## src/rtl/fir_cap_pkg.sv

```systemverilog
// Shared definitions for fir_response_capture: capture FSM encoding, default
// sizes and the sample magnitude helper.
package fir_cap_pkg;

  localparam int DW_DEF    = 16;
  localparam int DEPTH_DEF = 32;
  localparam int MAG_W     = 32;

  typedef enum logic [1:0] {
    ST_IDLE    = 2'd0,
    ST_ARMED   = 2'd1,
    ST_CAPTURE = 2'd2,
    ST_DONE    = 2'd3
  } cap_state_e;

  // Callers sign-extend into MAG_W and truncate back to DW, so -2^(DW-1)
  // lands on the unsigned value 2^(DW-1) without saturating.
  function automatic logic [MAG_W-1:0] cap_mag(input logic signed [MAG_W-1:0] x);
    logic [MAG_W-1:0] r;
    r = x[MAG_W-1] ? $unsigned(-x) : $unsigned(x);
    return r;
  endfunction

endpackage

```

## src/rtl/fir_cap_ram.sv

```systemverilog
// Capture buffer: DEPTH x DW simple dual-port RAM, synchronous write port and
// registered read port (read register clears on reset, array does not).
module fir_cap_ram #(
  parameter int DW    = 16,
  parameter int DEPTH = 32,
  parameter int AW    = 5
) (
  input  logic          clk,
  input  logic          rst_n,
  input  logic          we_i,
  input  logic [AW-1:0] waddr_i,
  input  logic [DW-1:0] wdata_i,
  input  logic          re_i,
  input  logic [AW-1:0] raddr_i,
  output logic [DW-1:0] rdata_o
);

  logic [DW-1:0] mem_q [DEPTH];
  logic [DW-1:0] rdata_q;

  always_ff @(posedge clk) begin
    if (we_i) mem_q[waddr_i] <= wdata_i;
  end

  always_ff @(posedge clk or negedge rst_n) begin
    if (!rst_n)    rdata_q <= '0;
    else if (re_i) rdata_q <= mem_q[raddr_i];
  end

  assign rdata_o = rdata_q;

endmodule

```

## src/rtl/fir_response_capture.sv

```systemverilog
// Trigger-and-capture consumer for the FIR output with peak/sum statistics and
// a readback port. Define FIR_CAP_AUTOTRIG_EN to force a trigger after TIMEOUT
// valid samples in ARMED.
//
//   state   | meaning
//   IDLE    | after reset, nothing captured
//   ARMED   | waiting for |y_in| >= thresh
//   CAPTURE | writing valid samples at index 1..DEPTH-1
//   DONE    | results stable, readback enabled
module fir_response_capture
  import fir_cap_pkg::*;
#(
  parameter int DW      = DW_DEF,
  parameter int DEPTH   = DEPTH_DEF,
  parameter int AW      = $clog2(DEPTH),
  parameter int TIMEOUT = 256
) (
  input  logic                 clk,
  input  logic                 rst_n,
  input  logic signed [DW-1:0] y_in,
  input  logic                 y_valid,
  input  logic                 arm,
  input  logic [DW-1:0]        thresh,
  input  logic                 rd_req,
  input  logic [AW-1:0]        rd_addr,
  output logic signed [DW-1:0] rd_data,
  output logic                 rd_valid,
  output logic                 busy,
  output logic                 done,
  output logic signed [DW-1:0] peak,
  output logic [AW-1:0]        peak_idx,
  output logic signed [DW+AW-1:0] sum,
  output logic                 timed_out
);

  cap_state_e              state_q;
  logic [AW-1:0]           cnt_q;
  logic                    busy_q, done_q, rd_valid_q;
  logic signed [DW-1:0]    peak_q, peak_d;
  logic [AW-1:0]           peak_idx_q, peak_idx_d;
  logic signed [DW+AW-1:0] sum_q, sum_d;

  logic [DW-1:0]           y_mag, pk_mag;
  logic signed [DW+AW-1:0] y_ext;
  logic                    arm_ok, trig, force_trig, start, wr_en, rd_en;
  logic [AW-1:0]           wr_addr;
  logic [DW-1:0]           ram_rdata;

  assign y_mag  = DW'(cap_mag(MAG_W'(y_in)));
  assign pk_mag = DW'(cap_mag(MAG_W'(peak_q)));
  assign y_ext  = (DW+AW)'(y_in);

`ifdef FIR_CAP_AUTOTRIG_EN
  localparam int TW = $clog2(TIMEOUT + 1);
  logic [TW-1:0] to_cnt_q;
  logic          timed_out_q;

  assign force_trig = (state_q == ST_ARMED) && !arm && y_valid && !trig && (to_cnt_q == '0);
  assign timed_out  = timed_out_q;
`else
  logic unused_timeout;

  assign unused_timeout = (TIMEOUT != 0);
  assign force_trig     = 1'b0;
  assign timed_out      = 1'b0;
`endif

  // An arm in ARMED restarts the wait, so it masks a coincident trigger.
  assign arm_ok  = arm && (state_q != ST_CAPTURE);
  assign trig    = y_valid && (y_mag >= thresh);
  assign start   = (state_q == ST_ARMED) && !arm && (trig || force_trig);
  assign wr_en   = start || ((state_q == ST_CAPTURE) && y_valid);
  assign wr_addr = start ? '0 : cnt_q;
  assign rd_en   = rd_req && (state_q == ST_DONE) && !arm;

  always_comb begin
    peak_d     = peak_q;
    peak_idx_d = peak_idx_q;
    sum_d      = sum_q;
    if (start) begin
      peak_d     = y_in;
      peak_idx_d = '0;
      sum_d      = y_ext;
    end else if (wr_en) begin
      sum_d = sum_q + y_ext;
      if (y_mag > pk_mag) begin
        peak_d     = y_in;
        peak_idx_d = cnt_q;
      end
    end
  end

  always_ff @(posedge clk or negedge rst_n) begin
    if (!rst_n) begin
      state_q     <= ST_IDLE;
      cnt_q       <= '0;
      busy_q      <= 1'b0;
      done_q      <= 1'b0;
      rd_valid_q  <= 1'b0;
      peak_q      <= '0;
      peak_idx_q  <= '0;
      sum_q       <= '0;
`ifdef FIR_CAP_AUTOTRIG_EN
      to_cnt_q    <= '0;
      timed_out_q <= 1'b0;
`endif
    end else begin
      rd_valid_q <= rd_en;
      if (arm_ok) begin
        state_q    <= ST_ARMED;
        cnt_q      <= '0;
        busy_q     <= 1'b1;
        done_q     <= 1'b0;
        peak_q     <= '0;
        peak_idx_q <= '0;
        sum_q      <= '0;
`ifdef FIR_CAP_AUTOTRIG_EN
        to_cnt_q    <= TW'(TIMEOUT - 1);
        timed_out_q <= 1'b0;
`endif
      end else begin
        peak_q     <= peak_d;
        peak_idx_q <= peak_idx_d;
        sum_q      <= sum_d;
        unique case (state_q)
          ST_ARMED: begin
            if (start) begin
              state_q <= ST_CAPTURE;
              cnt_q   <= AW'(1);
`ifdef FIR_CAP_AUTOTRIG_EN
              timed_out_q <= force_trig;
            end else if (y_valid && (to_cnt_q != '0)) begin
              to_cnt_q <= to_cnt_q - 1'b1;
`endif
            end
          end
          ST_CAPTURE: begin
            if (y_valid) begin
              cnt_q <= cnt_q + 1'b1;
              if (cnt_q == AW'(DEPTH - 1)) begin
                state_q <= ST_DONE;
                busy_q  <= 1'b0;
                done_q  <= 1'b1;
              end
            end
          end
          default: ;
        endcase
      end
    end
  end

  fir_cap_ram #(
    .DW   (DW),
    .DEPTH(DEPTH),
    .AW   (AW)
  ) u_ram (
    .clk    (clk),
    .rst_n  (rst_n),
    .we_i   (wr_en),
    .waddr_i(wr_addr),
    .wdata_i(y_in),
    .re_i   (rd_en),
    .raddr_i(rd_addr),
    .rdata_o(ram_rdata)
  );

  assign rd_data  = ram_rdata;
  assign rd_valid = rd_valid_q;
  assign busy     = busy_q;
  assign done     = done_q;
  assign peak     = peak_q;
  assign peak_idx = peak_idx_q;
  assign sum      = sum_q;

endmodule

```

## config.mk

```make
export PLATFORM = ihp-sg13g2
export DESIGN_NAME = fir_response_capture
export DESIGN_NICKNAME = d
export VERILOG_FILES = /design/src/rtl/fir_cap_pkg.sv /design/src/rtl/fir_cap_ram.sv /design/src/rtl/fir_response_capture.sv
export SDC_FILE = /design/constraint.sdc
export NUM_CORES = 1
export LEC_CHECK = 0
export BUFFER_PORTS_ARGS = -buffer_cell sg13g2_buf_4
export CORE_UTILIZATION = 35
export CTS_CLUSTER_DIAMETER = 30
export DETAILED_ROUTE_END_ITERATION = 10
export PLACE_DENSITY = 0.5
export SLEW_MARGIN = 20
export SYNTH_ARGS = -nofsm -noshare
export SYNTH_HDL_FRONTEND = slang
export SYNTH_HIERARCHICAL = 1
export SYNTH_SLANG_ARGS = --single-unit
```

## constraint.sdc

```tcl
create_clock -name clk -period 4.85 [get_ports clk]
set_input_delay 0.97 -clock clk [delete_from_list [all_inputs] [get_ports clk]]
set_output_delay 0.97 -clock clk [all_outputs]
set_load 0.05 [all_outputs]
```

==> impl_metrics.yaml, run 1 <==
timing:
  final-setup-viol-count: 0
  rsz0062_at_grt: "false"
  tightest_slew_ns: 0.5711
  fin_crit_sh_pct: 82.09
  skew_ns: 0.01229
  hold_violations: 0
  fmax_mhz: 251.2
  period_needed_ns: 3.981
  relSlewSlack_pct: 77.22
  finalWorstSetupSlack_ns: 0.8688
  fin_setup_tns_ns: 0
  slew_violations: 0
  drv_fanout: 2
place:
  dp_hpwl_mm: 87.18
  place_area_mm2: 0.05911
  place_ws_ns: 0.4057
  gp_congestion: 0.5040
  portBuffers: 102
logic_synthesis:
  synth_ff_type: "dfrbpq_1"
  ys_seq_elements: 580
  ys_types: 39
  syn_area_mm2: 0.05562
  synthCells: 2408
  avgSynthCellArea_um2: 23.10
  ys_warn_count: 4
  seq_area_frac_synth_pct: 51.08
die:
  core_area_mm2: 0.1579
  ios: 104
  fp.dieArea_mm2: 0.1881
  n_tap_cell: 0
  die_h_um: 433.7
  start_util_pct: 35.22
  rows: 105
  fp.dieW_um: 433.7
critical_path:
  cp_common_cell: "buf_1"
  reg2reg_setup_slack_ns: 1.75
  crit_chain: "buf_4 > nor4_1 > buf_1 > buf_1 > nand4_1 > o21ai_1 > xor2_1 > a221oi_1 > o21ai_1 > a21oi_2 > nor2_1 > inv_1 > nor2b_2 > nand2_1 > nor2_1 > buf_1 > mux2_1"
  setup.worst_path.start_class: "input pin"
  reg2reg_to: "peak[4]"
  crit_fanout: 8
  worst-r2r-cell-count: 13
  critPathKind: "input pin to flip-flop"
  cp.arrival_ns: 4.26
  path_depth: 17
  critPathRequiredTime_ns: 5.13
  slowest_stage: "nor2_1"
  reg2reg_from: "peak[1]"
  crit_end: "u_ram/mem_q[13][5]"
  crit_family: "simple AND/OR/NAND/NOR gates"
  cp-end-kind: "flip-flop"
  startpoint: "y_in[1]"
  worst-path-buf-inv: 5
  cp_slowest_stage_delay_ns: 0.35
run:
  maxCapViolCount: 0
global_route:
  grtUsageTotal_pct: 7.959
  grt_start_max_net_pins: 17
  grt_pass1_wl_mm: 172.8
  grt_pass1_vias: 22091
  overflow: 0
  antenna_found_initial: 1
clock_network:
  postCtsHoldBufs: 0
  clk_pin_slew_ns: 0.02
  numCtsBuffers: 238
  htree_levels: 5
  clk_path_buf_depth: 4
  clk_latency_ns: 0.41
  numClockSinks: 580
  cts_tree: "done"
  cts_resized: 0
  postCtsSetupBuffers: 0
  cts_root_buf: "buf_16"
routing:
  drt_iter0_drc: 887
  drc: 0
  drtAntennaViolNets: 0
  wl_per_cell_um: 33.95
  avgViaCountPerCell: 5.939
  drt_wl_total_mm: 115.8
  drt-pass1-iter-count: 5
  vias: 20253
hold_path:
  hold_path_class: "flip-flop to flip-flop"
final_layout:
  drive_above_1_share_pct: 13.46
  final_common_cell: "dfrbpq_1"
  area_growth_pct: 28.10
  final_cell_mix: "580 x dfrbpq_1, 570 x mux2_1, 512 x tiehi, 278 x buf_1, 243 x buf_16"
  final_nets: 3311
  final_area_mm2: 0.07125
power_and_ir_drop:
  p_leak_uw: 6.013
  ir_worst_vdd_mv: 4.402
  power.density_mw_per_mm2: 288.0
status:
  status: "finished with violations"
  failed_checks: "fanout limit"
worst min-delay path, cell delays in order, from the launching register on:
cell and delay, ns:
dfrbpq_1 0.17, nor2_1 0.06, a21oi_1 0.03
worst min-delay path by stage:
stage / from / to / slack (ns) / cells after the start
2_1_floorplan: state_q[1] / rd_valid / 0.28 / 1
3_3_place_gp: done / done / 0.29 / 2
3_5_place_dp: u_ram/rdata_o[13] / u_ram/rdata_o[13] / 0.29 / 2
4_1_cts: u_ram/rdata_o[13] / u_ram/rdata_o[13] / 0.30 / 2
5_1_grt: u_ram/rdata_o[13] / u_ram/rdata_o[13] / 0.31 / 2
6_report: u_ram/rdata_o[13] / u_ram/rdata_o[13] / 0.30 / 2
power breakdown:
group / internal (uW) / total [uW] / switching, uW
clock network: 7560 / 10100 / 2490
registers: 8200 / 8640 / 434
logic: 1080 / 1820 / 748
metrics by stage:
step	cells	hold slack (ns)	power, uW	utilization [%]
after floorplan	2919	0.2785	9974	-
after global placement	3029	0.2891	10460	37.43
after detailed placement	3029	0.2916	10520	37.43
after CTS	3402	0.2991	20620	45.09
after global routing	3402	0.3116	21130	45.09
final	3410	0.2965	20520	45.11
flip-flops by register name, indices dropped and copies added (netlist names):
signal / cells
u_ram/mem_q: 512
sum: 21
peak: 16
u_ram/rdata_o: 16
cnt_q: 5
peak_idx: 5
state_q: 2
busy: 1
done: 1
rd_valid: 1
cell type report:
type	instances	area [um2]
flip-flops and latches	580	28410
fillers	8854	86680
clock buffers	257	11350
multi-input cells	1505	23100
diodes	8	43.55
clock inverters	116	745.7
inverters	37	201.4
tie cells	513	3723
repair buffers	394	3669
layer usage:
| layer | track usage [%] | vias to the layer above | wire length, um |
|---|---|---|---|
| Metal1 | - | 10644 | - |
| Metal2 | 18.73 | 9339 | 60330 |
| Metal3 | 13.50 | 268 | 53870 |
| Metal4 | 0.04875 | 2 | 1548 |
| Metal5 | 0 | - | 3 |
synthesized netlist by cell type (25+ instances only):
cell | instances | area (um2)
a21o_1 | 25 | 317.5
and2_1 | 40 | 362.9
nand2_1 | 78 | 566.1
nand3_1 | 32 | 290.3
mux2_1 | 570 | 10340
mux4_1 | 129 | 4915
a22oi_1 | 32 | 347.2
buf_1 | 144 | 1045
dfrbpq_1 | 580 | 28410
nor3_1 | 25 | 226.8
buf_8 | 54 | 1274
inv_1 | 37 | 201.4
o21ai_1 | 138 | 1252
nor2_1 | 106 | 769.3
buf_4 | 52 | 754.8
a21oi_1 | 62 | 562.5
or2_1 | 73 | 662.3
cell families after synthesis:
logic type | synth area share, %
buffers and inverters | 7.356
AOI/OAI and AO/OA | 5.083
and+or+nand+nor | 8.446
xor gates and xnor gates | 0.5741
DFF | 51.08
other | 0.02610
muxes | 27.43
(Power assumes the default switching activity.)
==> run 2: changes to the inputs <==
--- a/config.mk
+++ b/config.mk
@@ -9,7 +9,7 @@
 export CORE_UTILIZATION = 35
 export CTS_CLUSTER_DIAMETER = 30
 export DETAILED_ROUTE_END_ITERATION = 10
-export PLACE_DENSITY = 0.5
+export PLACE_DENSITY = 0.52
 export SLEW_MARGIN = 20
 export SYNTH_ARGS = -nofsm -noshare
 export SYNTH_HDL_FRONTEND = slang
==> constraint.sdc (replaced) <==
create_clock -name clk -period 3.5 [get_ports clk]
set_input_delay 0.7 -clock clk [delete_from_list [all_inputs] [get_ports clk]]
set_output_delay 0.7 -clock clk [all_outputs]
set_load 0.05 [all_outputs]
==> run 2 against run 1 <==
Effect of this change: the flow still finishes with violations (fanout limit); clock power up 43%; total power grew 41%; utilization up 1.8 points; sequential cell count unchanged; largest power group unchanged.
==> impl_metrics.yaml, run 2 (synthesis gave the netlist of run 1 again) <==
timing:
  tightest_slew_ns: 0.4453
  period_needed_ns: 3.169
  relSlewSlack_pct: 82.24
  hold_violations: 0
  skew_ns: 0.01490
  slew_violations: 0
  fmax_mhz: 315.6
  drv_fanout: 2
  rsz0062_at_grt: "false"
  final-setup-viol-count: 0
  fin_crit_sh_pct: 90.53
die:
  ios: 104
  rows: 105
  die_h_um: 433.7
  n_tap_cell: 0
  fp.dieW_um: 433.7
  fp.dieArea_mm2: 0.1881
  start_util_pct: 35.22
  core_area_mm2: 0.1579
routing:
  drtAntennaViolNets: 0
  drt-pass1-iter-count: 5
  wl_per_cell_um: 34.74
  drc: 0
  drt_iter0_drc: 905
  avgViaCountPerCell: 5.899
  vias: 20670
  drt_wl_total_mm: 121.7
final_layout:
  final_area_mm2: 0.07404
  drive_above_1_share_pct: 16.99
  area_growth_pct: 33.11
  top_register: "u_ram/mem_q"
  final_common_cell: "dfrbpq_1"
  final_cell_mix: "580 x dfrbpq_1, 570 x mux2_1, 512 x tiehi, 268 x buf_16, 253 x buf_1"
  final_nets: 3403
  largest_reg_flops: 512
power_and_ir_drop:
  p_leak_uw: 5.931
  switching_share_pct: 18.26
  total_power_uw: 29000
  pwr-share-clk_pct: 49.7
  internal_power_uw: 23700
  ir_worst_vdd_mv: 12.34
  power.density_mw_per_mm2: 391.7
  netSwitchingPower_uw: 5297
  p_seq_share_pct: 41.4
  p_comb_share_pct: 8.9
clock_network:
  htree_levels: 5
  clk_pin_slew_ns: 0.02
  cts_resized: 0
  clk_latency_ns: 0.42
  numClockSinks: 580
  postCtsHoldBufs: 0
  postCtsSetupBuffers: 0
  cts_root_buf: "buf_16"
  clk_path_buf_depth: 4
  cts_tree: "done"
  numCtsBuffers: 244
status:
  failed_checks: "fanout limit"
  status: "finished with violations"
critical_path:
  critPathKind: "input pin to flip-flop"
  setup.worst_path.start_class: "input pin"
  cp-end-kind: "flip-flop"
  critPathRequiredTime_ns: 3.78
  crit_fanout: 8
  cp.arrival_ns: 3.45
  reg2reg_setup_slack_ns: 0.92
global_route:
  grt_start_max_net_pins: 17
  grt_use_metal2_pct: 19.76
  grtUsageTotal_pct: 8.379
  grtUsagemetal3_pct: 14.20
  antenna_found_initial: 0
  overflow: 0
  grt_util_metal4_pct: 0.02216
  grt_busiest_layer: "Metal2"
  grt_pass1_wl_mm: 180.7
  grt_pass1_vias: 22654
place:
  gp_congestion: 0.4984
  portBuffers: 102
  dp_hpwl_mm: 90.96
  place_area_mm2: 0.06148
hold_path:
  hold_path_class: "flip-flop to flip-flop"
run:
  maxCapViolCount: 0
-- run 2: changes by cell type in the layout (fill, tap and decap cells not counted), moves of 12 or more --
cell    previous run  this run
inv_4              2        14
buf_1            278       253
buf_4            102       126
buf_8             17        70
buf_16           243       268
buf_2             11        32
-- run 2: per-stage QoR --
stage                     util [%]  std cells  worst slack, ns  setup TNS, ns  hold WS, ns
after floorplan                  -       2919           0.1833              0       0.2785
after global placement       38.93       3115          0.01397              0       0.2944
after detailed placement     38.93       3115         -0.07246         -1.234       0.2887
after CTS                    46.88       3503           0.3886              0       0.3053
after global routing         46.88       3503           0.1998              0       0.3197
final                        46.88       3504           0.3315              0       0.3014
-- run 2: layout make-up --
| cell class | instances | area (um2) |
|---|---|---|
| antenna | 1 | 5.443 |
| clock buffer | 269 | 11720 |
| clock inverter | 119 | 831.0 |
| fill | 8627 | 83890 |
| inverter | 37 | 201.4 |
| multi-input combinational | 1505 | 23100 |
| sequential | 580 | 28410 |
| tie | 513 | 3723 |
| timing repair buffer | 480 | 6040 |
-- run 2: worst paths after layout --
| kind | cells after the start | endpoint | from |
|---|---|---|---|
| hold reg to reg | 2 | u_ram/rdata_o[13] | u_ram/rdata_o[13] |
| min in group asynchronous | 1 | cnt_q[4] | rst_n |
| setup reg to reg | 12 | peak[3] | peak[4] |
| max in group asynchronous | 4 | peak[2] | rst_n |
| setup / recovery | 17 | u_ram/mem_q[10][10] | y_in[1] |
| hold / removal | 2 | u_ram/rdata_o[13] | u_ram/rdata_o[13] |
-- run 2: per-layer routing --
metal	routed length, um	up-vias
Metal1	-	10828
Metal2	63490	9546
Metal3	56590	296
Metal4	1662	0
Metal5	0	-
-- run 2: critical path: stages --
cell and delay (ns):
buf_4 0.09, or4_1 0.31, o21ai_1 0.20, o21ai_1 0.09, a221oi_1 0.17, and4_1 0.19
a221oi_1 0.08, o21ai_1 0.25, a21o_1 0.27, and2_1 0.18, buf_1 0.12, nor2b_1 0.12
nand2b_2 0.14, nor2_1 0.14, buf_8 0.13, buf_2 0.09, mux2_1 0.16
-- run 2: power groups by stage --
stage | logic, uW | registers [uW] | clock network (uW)
2_1_floorplan | 1870 | 12000 | 0
3_3_place_gp | 2540 | 12000 | 0
3_5_place_dp | 2570 | 12100 | 0
4_1_cts | 2610 | 12000 | 14500
5_1_grt | 2810 | 12100 | 14900
6_report | 2580 | 12000 | 14400
